==> src/rtl/dht11_cmd_ctrl.sv <==
// Command/response controller around the DHT11 reader: takes one command byte,
// runs one acquisition, verifies the checksum and returns a 2-byte {code, data} response.
module dht11_cmd_ctrl #(
  parameter int unsigned P_ARM_CYC   = 16,
  parameter int unsigned P_MEAS_CYC  = 5_000_000,
  parameter int unsigned P_DRAIN_CYC = 20_000_000
) (
  input  logic       i_Clock,
  input  logic       i_Rst,
  input  logic       i_Cmd_Valid,
  input  logic [7:0] i_Cmd,
  output logic       o_Cmd_Ready,
  output logic       o_Dht_En,
  output logic       o_Dht_Rst,
  input  logic       i_Dht_Wait,
  input  logic       i_Dht_Error,
  input  logic [7:0] i_Hum_Int,
  input  logic [7:0] i_Hum_Float,
  input  logic [7:0] i_Temp_Int,
  input  logic [7:0] i_Temp_Float,
  input  logic [7:0] i_Crc,
  output logic [7:0] o_Tx_Data,
  output logic       o_Tx_Valid,
  input  logic       i_Tx_Ready,
  output logic       o_Busy
);

  typedef enum logic [2:0] {
    S_IDLE  = 3'd0,
    S_TRIG  = 3'd1,
    S_ARM   = 3'd2,
    S_MEAS  = 3'd3,
    S_CHECK = 3'd4,
    S_DRAIN = 3'd5,
    S_SEND0 = 3'd6,
    S_SEND1 = 3'd7
  } state_t;

  localparam logic [24:0] C_ARM_LAST   = 25'(P_ARM_CYC - 1);
  localparam logic [24:0] C_MEAS_LAST  = 25'(P_MEAS_CYC - 1);
  localparam logic [24:0] C_DRAIN_LAST = 25'(P_DRAIN_CYC - 1);
  localparam logic [24:0] C_CNT_MAX    = 25'h1FF_FFFF;

  state_t      state_q, state_d;
  logic [24:0] cnt_q, cnt_d;
  logic [7:0]  cmd_q, cmd_d;
  logic [7:0]  code_q, code_d;
  logic [7:0]  data_q, data_d;
  logic [7:0]  hi_q, hi_d, hf_q, hf_d, ti_q, ti_d, tf_q, tf_d, crc_q, crc_d;
  logic        en_q;
  logic [7:0]  sum_s;

  assign sum_s = hi_q + hf_q + ti_q + tf_q;

  // State and datapath registers
  always_ff @(posedge i_Clock) begin
    if (i_Rst) begin
      state_q <= S_IDLE;
      cnt_q   <= 25'd0;
      cmd_q   <= 8'd0;
      code_q  <= 8'd0;
      data_q  <= 8'd0;
      hi_q    <= 8'd0;
      hf_q    <= 8'd0;
      ti_q    <= 8'd0;
      tf_q    <= 8'd0;
      crc_q   <= 8'd0;
      en_q    <= 1'b0;
    end else begin
      state_q <= state_d;
      cnt_q   <= cnt_d;
      cmd_q   <= cmd_d;
      code_q  <= code_d;
      data_q  <= data_d;
      hi_q    <= hi_d;
      hf_q    <= hf_d;
      ti_q    <= ti_d;
      tf_q    <= tf_d;
      crc_q   <= crc_d;
      en_q    <= 1'b1;
    end
  end

  // Next-state and response selection
  always_comb begin
    state_d = state_q;
    cmd_d   = cmd_q;
    code_d  = code_q;
    data_d  = data_q;
    hi_d    = hi_q;
    hf_d    = hf_q;
    ti_d    = ti_q;
    tf_d    = tf_q;
    crc_d   = crc_q;
    case (state_q)
      S_IDLE: begin
        if (i_Cmd_Valid) begin
          cmd_d = i_Cmd;
          if (i_Cmd <= 8'h02) begin
            state_d = S_TRIG;
          end else begin
            code_d  = 8'hE0;
            data_d  = i_Cmd;
            state_d = S_SEND0;
          end
        end
      end
      S_TRIG: state_d = S_ARM;
      S_ARM: begin
        if (i_Dht_Wait) begin
          state_d = S_MEAS;
        end else if (cnt_q >= C_ARM_LAST) begin
          code_d  = 8'h1F;
          data_d  = 8'h00;
          state_d = S_DRAIN;
        end
      end
      S_MEAS: begin
        // Error wins over Wait falling in the same cycle
        if (i_Dht_Error || (i_Dht_Wait && cnt_q >= C_MEAS_LAST)) begin
          code_d  = 8'h1F;
          data_d  = 8'h00;
          state_d = S_DRAIN;
        end else if (!i_Dht_Wait) begin
          hi_d    = i_Hum_Int;
          hf_d    = i_Hum_Float;
          ti_d    = i_Temp_Int;
          tf_d    = i_Temp_Float;
          crc_d   = i_Crc;
          state_d = S_CHECK;
        end
      end
      S_CHECK: begin
        state_d = S_SEND0;
        if (sum_s != crc_q) begin
          code_d = 8'h2F;
          data_d = sum_s;
        end else begin
          case (cmd_q)
            8'h00:   begin code_d = 8'h08; data_d = 8'h00; end
            8'h01:   begin code_d = 8'h09; data_d = ti_q;  end
            8'h02:   begin code_d = 8'h0A; data_d = hi_q;  end
            default: begin code_d = 8'h1F; data_d = 8'h00; end
          endcase
        end
      end
      S_DRAIN: begin
        if (!i_Dht_Wait || cnt_q >= C_DRAIN_LAST) state_d = S_SEND0;
      end
      S_SEND0: begin
        if (i_Tx_Ready) state_d = S_SEND1;
      end
      S_SEND1: begin
        if (i_Tx_Ready) state_d = S_IDLE;
      end
      default: state_d = S_IDLE;
    endcase

    if (state_d != state_q) begin
      cnt_d = 25'd0;
    end else if (cnt_q == C_CNT_MAX) begin
      cnt_d = cnt_q;
    end else begin
      cnt_d = cnt_q + 25'd1;
    end
  end

  // Outputs decoded from the registered state
  always_comb begin
    o_Cmd_Ready = (state_q == S_IDLE);
    o_Busy      = (state_q != S_IDLE);
    o_Dht_Rst   = (state_q == S_TRIG);
    o_Dht_En    = en_q;
    o_Tx_Valid  = (state_q == S_SEND0) || (state_q == S_SEND1);
    case (state_q)
      S_SEND0: o_Tx_Data = code_q;
      S_SEND1: o_Tx_Data = data_q;
      default: o_Tx_Data = 8'h00;
    endcase
  end

endmodule
==> config.mk <==
export PLATFORM = asap7
export DESIGN_NAME = dht11_cmd_ctrl
export DESIGN_NICKNAME = d
export VERILOG_FILES = /design/src/rtl/dht11_cmd_ctrl.sv
export SDC_FILE = /design/constraint.sdc
export NUM_CORES = 1
export LEC_CHECK = 0
export BUFFER_PORTS_ARGS = -buffer_cell BUFx2_ASAP7_75t_R
export CORE_ASPECT_RATIO = 0.75
export CORE_MARGIN = 3
export CORE_UTILIZATION = 30
export CORNER = BC
export CTS_CLUSTER_SIZE = 8
export DETAILED_ROUTE_END_ITERATION = 16
export GPL_TIMING_DRIVEN = 0
export SYNTH_ARGS = -nofsm -noshare
export SYNTH_HDL_FRONTEND = slang
export SYNTH_SLANG_ARGS = --single-unit
==> constraint.sdc <==
# times in ps, capacitances in fF
create_clock -name i_Clock -period 1040 [get_ports i_Clock]
set_input_delay 208 -clock i_Clock [delete_from_list [all_inputs] [get_ports i_Clock]]
set_output_delay 208 -clock i_Clock [all_outputs]
set_load 0.5 [all_outputs]
==> flow_metrics.tcl, run 1 <==
set metrics [dict create \
    status "finished clean" \
    post-route-period-util_pct 46.5 \
    syn_nets 698 \
    finClkSkew_ps 4.72 \
    grt_pass1_wl_mm 2.89 \
    min_path_type "register to register" \
    finalHoldViolCount 0 \
    powerDensity_nw_per_um2 4960 \
    gp_congestion 0.537 \
    pin_count 67 \
    wl_per_cell_um 2.37 \
    clk_pin_slew_ps 23 \
    yosysSeqAreaShare_pct 32.5 \
    fp.coreArea_um2 268 \
    drt_iter0_markers 194 \
    setup_viol 0 \
    clock_latency_ps 53 \
    stdcell_area_um2 93.1 \
    grt_max_degree 18 \
    rr_worst_depth 14 \
    num_rows 52 \
    grt_pass1_vias 5247 \
    grtUsagem2_pct 11.5 \
    cts_setup_buffers 0 \
    numCtsBuffers 9 \
    required_ps 1092 \
    stdcell_count 816 \
    drtAntennaViolNets 0 \
    hold_ws_ps 40.9 \
    syn_inst 630 \
    avgSynthCellArea_um2 0.131 \
    synth_comb_area_leader "simple AND/OR/NAND/NOR gates" \
    vias 5969 \
    end_kind "register" \
    max_freq_mhz 2070 \
    fin_ws_ps 557 \
    worst-path-max-fanout 9 \
    area.growth.synth_to_final_pct 12.7 \
    clk_path_buf_depth 2 \
    arrival_ps 535 \
    post-place-ws_ps 554 \
    critPathKind "register to register" \
    dieArea_um2 513 \
    drv_slew 0 \
    rsz0062_at_grt "no" \
    fin_tns_setup_ps 0 \
    die_h_um 20.4 \
    wl_mm 1.94 \
    p_leak_nw 62.8 \
    syn_area_um2 82.6 \
    port_buffers 66 \
    fin_crit_ps 483 \
    min_path_cells 1 \
    synth-async-reset-ratio_pct 0 \
    cts.sinks 92 \
    postLayoutCoreUtil_pct 34.7 \
    die_w_um 25.2 \
    yosys-top-cells-area "DFFHQNx1 32%, OA211x2 10%, NAND2x1 7.9%" \
    startpoint_type "register" \
    place_area_um2 90.5 \
    grt_use_m3_pct 6.37 \
    htreeDepth 3 \
    routed_via_density 7.31 \
    maxCapViolCount 0 \
    synth-compound-area-share_pct 24.5 \
    fin_nets 775 \
    overflow 0 \
    yosys.area_share.adder_pct 4.09 \
    cts_hold_buf 0 \
    synth-main-ff-cell "DFFHQNx1" \
    hpwl_mm 1.55 \
    synth_xor_area_share_pct 6.65 \
    ir_drop_v 0.00121 \
    grt-busiest-layer "M2" \
    cts_resized 0 \
    power_mw 0.462 \
    drive_gt1_share_pct 44.5 \
    synth.distinct_cells 44 \
    placedCellCount 800 \
    ys_warn_count 1 \
    worst_pin_slew_ps 122 \
    clockRootBuffer "BUFx4" \
    n_antenna_cell 0 \
    start_util_pct 30.8 \
    yosys.area_share.simple_pct 24.8 \
    yosysTopAreaCellShare_pct 32.5 \
    slew_headroom_pct 61.9 \
    drc 0 \
    track_usage_pct 4.44 \
    use_m4_pct 1.50 \
    cts_tree "built" \
    drtPass1Iterations 4 \
    yosysTopAreaCell "DFFHQNx1" \
    ys_ff_latch 92 \
]
cells in the final DEF (no fill, tap or decap), types with 16 or more instances in the layout:
cell type   n
OR2x2      19
XNOR2x2    22
INVx1      63
BUFx2      97
NOR2x1     20
OAI21x1    16
OA211x2    71
DFFHQNx1   92
AO21x1     16
OA21x2     22
OR3x1      17
AND3x1     28
NAND2x1    75
power breakdown:
group          internal, mW  total, mW  switching (mW)
Sequential            0.162      0.172          0.0106
Clock                0.0404     0.0951          0.0547
Combinational        0.0927      0.194           0.102
synth_stat cells (4+ instances only):
master     n
DFFHQNx1  92
NOR2x1    20
XOR2x2     9
FAx1      14
AOI21x1    7
AO21x1    16
AND3x1    28
AOI211x1   5
OR4x1     12
OA211x2   71
NAND2x1   75
MAJx2      4
OR3x1     17
OA21x2    22
OR2x2     19
XNOR2x2   22
AND2x2    15
OR5x1      4
AO221x1    7
AND2x4     7
INVx1     63
OA22x2     7
BUFx6f     6
AND4x1     6
OAI21x1   16
BUFx2     31
per-layer routing:
layer / vias to the layer above / wire length, um / part of all wire [%]
M4: 65 / 167 / 8.6
M1: 2310 / - / -
M3: 305 / 698 / 36
M2: 3287 / 904 / 47
M7: - / 0 / 0
M5: 2 / 166 / 8.6
M6: 0 / 0 / 0
sequential cells by signal, summed over array words and instances (netlist names):
register / count
data_q: 8
cnt_q: 25
hi_q: 8
tf_q: 8
o_Dht_En: 1
state_q: 3
code_q: 7
cmd_q: 8
ti_q: 8
hf_q: 8
crc_q: 8
area by class of cell:
class	instances	area, um2
Tap cell	104	3.03
Clock buffer	11	1.47
Multi-Input combinational cell	435	49.7
Sequential cell	92	26.8
Buffer	39	3.31
Inverter	64	2.81
Fill cell	1283	175
Timing Repair Buffer	66	4.81
Clock inverter	5	1.18
cell families after synthesis:
kind of cell,Yosys count
simple gates,218
compound gates,165
buf+inv,103
flops,92
xor+xnor,34
fa+ha+maj,18
final timing paths:
check	end	slack, ps	from
worst max-delay path	code_q[1]	557	hi_q[2]
worst min-delay path	cmd_q[5]	41	cmd_q[5]
worst max register to register	code_q[1]	557	hi_q[2]
worst min register to register	cmd_q[5]	41	cmd_q[5]
worst max-delay path: stages (launching register included):
cell and delay [ps]:
DFFHQNx1 49, INVx1 16, FAx1 31, INVx1 13
FAx1 93, FAx1 47, XNOR2x2 31, XNOR2x1 19
XNOR2x2 28, OR4x1 33, AO211x2 28, OR3x1 23
BUFx3 20, OR4x1 27, AO32x1 22
Note: power is estimated with default switching activity, not from simulation.
==> run 2, diff against run 1 <==
- ABC_AREA: default -> 1
- clock period: 1040 -> 444 ps (I/O delays scaled with it)
==> flow_metrics.tcl, run 2 <==
set metrics [dict create \
    synth_xor_area_share_pct 5.48 \
    synth_most_common_cell "INVx1" \
    yosysTopAreaCellShare_pct 27.8 \
    drt_iter0_markers 84 \
    synth-compound-area-share_pct 21.1 \
    clk_pin_slew_ps 24 \
    most-common-layout-cells "113 x INVx1, 104 x NAND2x1, 92 x DFFHQNx1" \
    power_mw 1.11 \
    area.growth.synth_to_final_pct 11.7 \
    vias 6543 \
    yosys.area_share.adder_pct 2.96 \
    required_ps 488 \
    dr_wl_m3_um 755 \
    hpwl_mm 1.74 \
    synth.distinct_cells 37 \
    powerDensity_nw_per_um2 10300 \
    ys_warn_count 1 \
    regMostFlops "cnt_q" \
    overflow 0 \
    num-fill-cells 1506 \
    drive_gt1_share_pct 33.3 \
    routed_via_density 6.85 \
    finClkSkew_ps 4.83 \
    path_cells "INVx1, FAx1, FAx1, BUFx3, NAND2x1, FAx1, XOR2x2, NAND2x1, NOR2x1, NAND2x1, AOI21x1, NAND2x1, NOR3x2, BUFx4f, AOI21x1, AOI21x1, NOR2x2" \
    post-route-period-util_pct 96.1 \
    grt_use_m3_pct 6.41 \
    use_m4_pct 1.45 \
    status "finished clean" \
    fin_nets 906 \
    synth_comb_area_leader "simple AND/OR/NAND/NOR gates" \
    startpoint_type "register" \
    clk_path_buf_depth 2 \
    grtUsagem2_pct 12.1 \
    drtAntennaViolNets 0 \
    slew_headroom_pct 73.2 \
    num_rows 56 \
    maxCapViolCount 0 \
    yosysTopAreaCell "DFFHQNx1" \
    avgSynthCellArea_um2 0.128 \
    cts.sinks 92 \
    p_leak_nw 68.4 \
    clockRootBuffer "BUFx4" \
    ir_drop_v 0.00415 \
    synth-async-reset-ratio_pct 0 \
    cts_hold_buf 0 \
    htreeDepth 3 \
    grt_max_degree 17 \
    dieArea_um2 575 \
    rsz0062_at_grt "no" \
    n_antenna_cell 0 \
    drtPass1Iterations 4 \
    wl_mm 2.11 \
    fin_crit_ps 427 \
    route.m4.wl_um 189 \
    wl_per_cell_um 2.21 \
    end_kind "register" \
    numCtsBuffers 9 \
    pin_count 67 \
    track_usage_pct 4.48 \
    yosys-top-cells-area "DFFHQNx1 28%, NAND2x1 9.4%, AOI21x1 6.5%" \
    syn_nets 824 \
    port_buffers 66 \
    syn_inst 756 \
    max_stage_delay_ps 54 \
    syn_area_um2 96.5 \
    gp_congestion 0.546 \
    worst_pin_slew_ps 85.8 \
    setup_viol 0 \
    start_util_pct 30.9 \
    max_freq_mhz 2340 \
    grt_pass1_vias 5901 \
    wl_m2_mm 1.03 \
    fp.coreArea_um2 313 \
    arrival_ps 471 \
    final_common_cell "INVx1" \
    grt-busiest-layer "M2" \
    path_common_cell "NAND2x1" \
    grt_pass1_wl_mm 3.27 \
    drc 0 \
    finalHoldViolCount 0 \
    fin_tns_setup_ps 0 \
    ys_ff_latch 92 \
    synth.top_cells.by_count "114 x INVx1, 104 x NAND2x1, 92 x DFFHQNx1" \
    die_h_um 21.5 \
    yosys.area_share.simple_pct 33.4 \
    yosysSeqAreaShare_pct 27.8 \
    min_path_type "register to register" \
    synth-main-ff-cell "DFFHQNx1" \
    cts_tree "built" \
    worst-path-max-fanout 10 \
    clock_latency_ps 52 \
    die_w_um 26.7 \
    cp_slowest_cell "FAx1" \
    critPathKind "register to register" \
    drv_slew 0 \
    largest_reg_flops 25 \
]
-- run 2: cell types whose count changed after synthesis, moves of 20 or more --
| cell | change |
|---|---|
| OAI21x1 | +26 |
| AOI21x1 | +47 |
| INVx1 | +51 |
| OA211x2 | -22 |
| NOR2x1 | +38 |
| NAND2x1 | +29 |
| NOR3x2 | +20 |
-- run 2: final cells by class --
| type | count | area (um2) | share of cell area [%] |
|---|---|---|---|
| plain buffers | 35 | 3.76 | 3.49 |
| clock buffers | 13 | 2.14 | 1.99 |
| clock inverters | 3 | 0.539 | 0.500 |
| inverters | 117 | 5.21 | 4.82 |
| multi-input cells | 512 | 60.9 | 56.4 |
| flip-flops and latches | 92 | 26.8 | 24.9 |
| well taps | 112 | 3.27 | 3.03 |
| repair buffers | 71 | 5.25 | 4.86 |
-- run 2: where the power goes --
| group | internal, mW | total, mW | switching, mW |
|---|---|---|---|
| logic | 0.171 | 0.475 | 0.304 |
| clock network | 0.135 | 0.259 | 0.123 |
| registers | 0.362 | 0.376 | 0.0140 |
| total | 0.668 | 1.11 | 0.442 |
-- run 2: per-layer routing --
metal / up-vias / share of wire [%]
M1: 2585 / -
M2: 3584 / 49
M3: 317 / 36
M4: 55 / 8.9
M5: 2 / 6.7
M6: 0 / 0
M7: - / 0
-- run 2: per-stage QoR --
| stage | cell area (um2) | std cells | setup WS, ps | utilization, % | hold WS [ps] |
|---|---|---|---|---|---|
| floorplan | 96.5 | 756 | 18.6 | - | 42.3 |
| global placement | 105 | 934 | -25.7 | 33.5 | 43.2 |
| detailed placement | 105 | 934 | -30.3 | 33.5 | 43.6 |
| CTS | 108 | 954 | 12.1 | 34.4 | 44.1 |
| global route | 108 | 955 | 3.36 | 34.5 | 46.3 |
| finish | 108 | 955 | 17.2 | 34.5 | 44.0 |
-- run 2: path summary, 6_finish.rpt --
| path | cells past startpoint | slack (ps) | end | startpoint |
|---|---|---|---|---|
| worst max-delay path | 17 | 17 | data_q[3] | hi_q[1] |
| worst min-delay path | 3 | 44 | code_q[0] | code_q[0] |
| worst max register to register | 17 | 17 | data_q[3] | hi_q[1] |
| worst min register to register | 3 | 44 | code_q[0] | code_q[0] |
-- run 2: cell families after synthesis --
family	after synthesis
AO/OA/AOI/OAI	176
adder cells (fa/ha/maj)	14
buffers and inverters	152
flip-flops	92
AND/OR/NAND/NOR	289
XOR/XNOR	33
-- run 2: critical path, delay by kind of cell, from the launching register on --
| kind | cells | cell delay (ps) |
|---|---|---|
| buffers and inverters | 3 | 64 |
| and+or+nand+nor | 7 | 92 |
| AOI/OAI and AO/OA | 3 | 36 |
| adders and majority gates | 3 | 149 |
| DFF | 1 | 43 |
| xor gates and xnor gates | 1 | 28 |
-- run 2: what timing repair did --
item,CTS,global route
hold endpoints to repair,0,0
setup buffers,4,1
gates resized for setup,0,2
pin swaps,2,2
setup endpoints to repair,13,8
==> run 3, diff against run 2 <==
==> constraint.sdc (replaced) <==
# times in ps, capacitances in fF
create_clock -name i_Clock -period 444 [get_ports i_Clock]
set_input_delay 22.2 -clock i_Clock [delete_from_list [all_inputs] [get_ports i_Clock]]
set_output_delay 22.2 -clock i_Clock [all_outputs]
set_load 0.5 [all_outputs]
==> flow_metrics.tcl, run 3 (synthesis results as in run 2) <==
set metrics [dict create \
    status "finished clean" \
    fin_crit_ps 426 \
    area.growth.synth_to_final_pct 17.9 \
    p_leak_nw 71.9 \
    wl_m2_mm 1.06 \
    drtAntennaViolNets 0 \
    grt_pass1_vias 6333 \
    clk_path_buf_depth 2 \
    routed_via_density 6.70 \
    die_h_um 21.5 \
    finClkSkew_ps 5.08 \
    drt_iter0_markers 96 \
    regMostFlops "cnt_q" \
    start_util_pct 30.9 \
    num_rows 56 \
    drv_slew 0 \
    vias 6941 \
    drtPass1Iterations 3 \
    finalHoldViolCount 0 \
    wl_mm 2.17 \
    fp.coreArea_um2 313 \
    htreeDepth 3 \
    slew_headroom_pct 73.4 \
    grt_max_degree 17 \
    cts.sinks 92 \
    hpwl_mm 1.74 \
    critPathTopFamily "adder cells" \
    setup_viol 0 \
    max_stage_delay_ps 54 \
    path_common_cell "NAND2x1" \
    critPathKind "register to register" \
    crit_buf_inv 3 \
    clockRootBuffer "BUFx4" \
    post-place-ws_ps -30.3 \
    arrival_ps 470 \
    rsz0062_at_grt "no" \
    startpoint_type "register" \
    min_path_type "input pin to register" \
    die_w_um 26.7 \
    overflow 0 \
    post-route-period-util_pct 96.0 \
    worst_pin_slew_ps 85.0 \
    maxCapViolCount 0 \
    dr_wl_m3_um 802 \
    grt_pass1_wl_mm 3.36 \
    num-fill-cells 1537 \
    track_usage_pct 4.58 \
    drive_gt1_share_pct 39.2 \
    pin_count 67 \
    powerDensity_nw_per_um2 9880 \
    clk_pin_slew_ps 24 \
    most-common-layout-cells "167 x BUFx2, 113 x INVx1, 104 x NAND2x1" \
    route.m4.wl_um 164 \
    fin_nets 987 \
    required_ps 488 \
    ir_drop_v 0.00413 \
    cp_slowest_cell "FAx1" \
    gp_congestion 0.546 \
    top_layer "M5" \
    fin_ws_ps 17.8 \
    port_buffers 66 \
    largest_reg_flops 25 \
    drc 0 \
    max_freq_mhz 2350 \
    final_common_cell "BUFx2" \
    cts_tree "built" \
    n_antenna_cell 0 \
    postLayoutCoreUtil_pct 36.4 \
    path_cells "INVx1, FAx1, FAx1, BUFx3, NAND2x1, FAx1, XOR2x2, NAND2x1, NOR2x1, NAND2x1, AOI21x1, NAND2x1, NOR3x2, BUFx4f, AOI21x1, AOI21x1, NOR2x2" \
    numCtsBuffers 9 \
    clock_latency_ps 52 \
    end_kind "register" \
    dieArea_um2 575 \
    hold_ws_ps 4.31 \
    worst-path-max-fanout 10 \
    wl_per_cell_um 2.09 \
]
## run 3: changes by cell type in the layout (fill, tap and decap cells not counted)
| cell | change |
|---|---|
| BUFx2 | +81 |
## run 3: worst register-to-register path, stage by stage (launching register included)
cell,delay [ps]
DFFHQNx1,43
INVx1,19
FAx1,51
FAx1,44
BUFx3,19
NAND2x1,15
FAx1,55
XOR2x2,28
NAND2x1,10
NOR2x1,10
NAND2x1,10
AOI21x1,8
NAND2x1,15
NOR3x2,25
BUFx4f,27
AOI21x1,14
AOI21x1,15
NOR2x2,8
## run 3: cell type report
cell class | instances | area (um2) | area share [%]
multi-input cells | 512 | 60.9 | 53.5
flip-flops and latches | 92 | 26.8 | 23.6
repair buffers | 152 | 11.2 | 9.80
inverters | 117 | 5.21 | 4.57
plain buffers | 35 | 3.76 | 3.31
well taps | 112 | 3.27 | 2.87
clock buffers | 13 | 2.14 | 1.88
clock inverters | 3 | 0.539 | 0.474
## run 3: repair_timing
| item | in CTS | in global routing |
|---|---|---|
| pin swaps | 2 | 2 |
| hold buffers | 81 | 0 |
| resized for setup | 0 | 2 |
| setup buffers | 4 | 1 |
| endpoints found under the hold margin | 41 | 0 |
| setup endpoints to repair | 13 | 8 |
## run 3: per-stage QoR
| step | total power [mW] | TNS [ps] | cells | instance area, um2 |
|---|---|---|---|---|
| after CTS | 1.13 | 0 | 1035 | 114 |
| after global routing | 1.16 | 0 | 1036 | 114 |
| final | 1.12 | 0 | 1036 | 114 |
| after floorplan | 0.803 | 0 | 756 | 96.5 |
| after detailed placement | 0.862 | -292 | 934 | 105 |
| after global placement | 0.861 | -233 | 934 | 105 |
## run 3: report_power, final
part	leakage [nW]	internal, mW	switching [mW]
Combinational	54.6	0.183	0.308
Clock	2.19	0.135	0.123
Sequential	15.1	0.362	0.0140
## run 3: worst paths after layout
kind,startpoint,cells past startpoint,slack (ps),endpoint
setup / recovery,hi_q[1],17,18,data_q[3]
hold / removal,i_Rst,3,4,code_q[4]
setup reg to reg,hi_q[1],17,18,data_q[3]
hold reg to reg,code_q[0],3,44,code_q[0]
## run 3: layer usage
metal | up-vias | GRT usage (%)
M6 | 0 | 0
M2 | 3805 | 12.4
M4 | 61 | 1.23
M7 | - | 0
M3 | 328 | 6.81
M5 | 0 | 2.21
M1 | 2747 | -
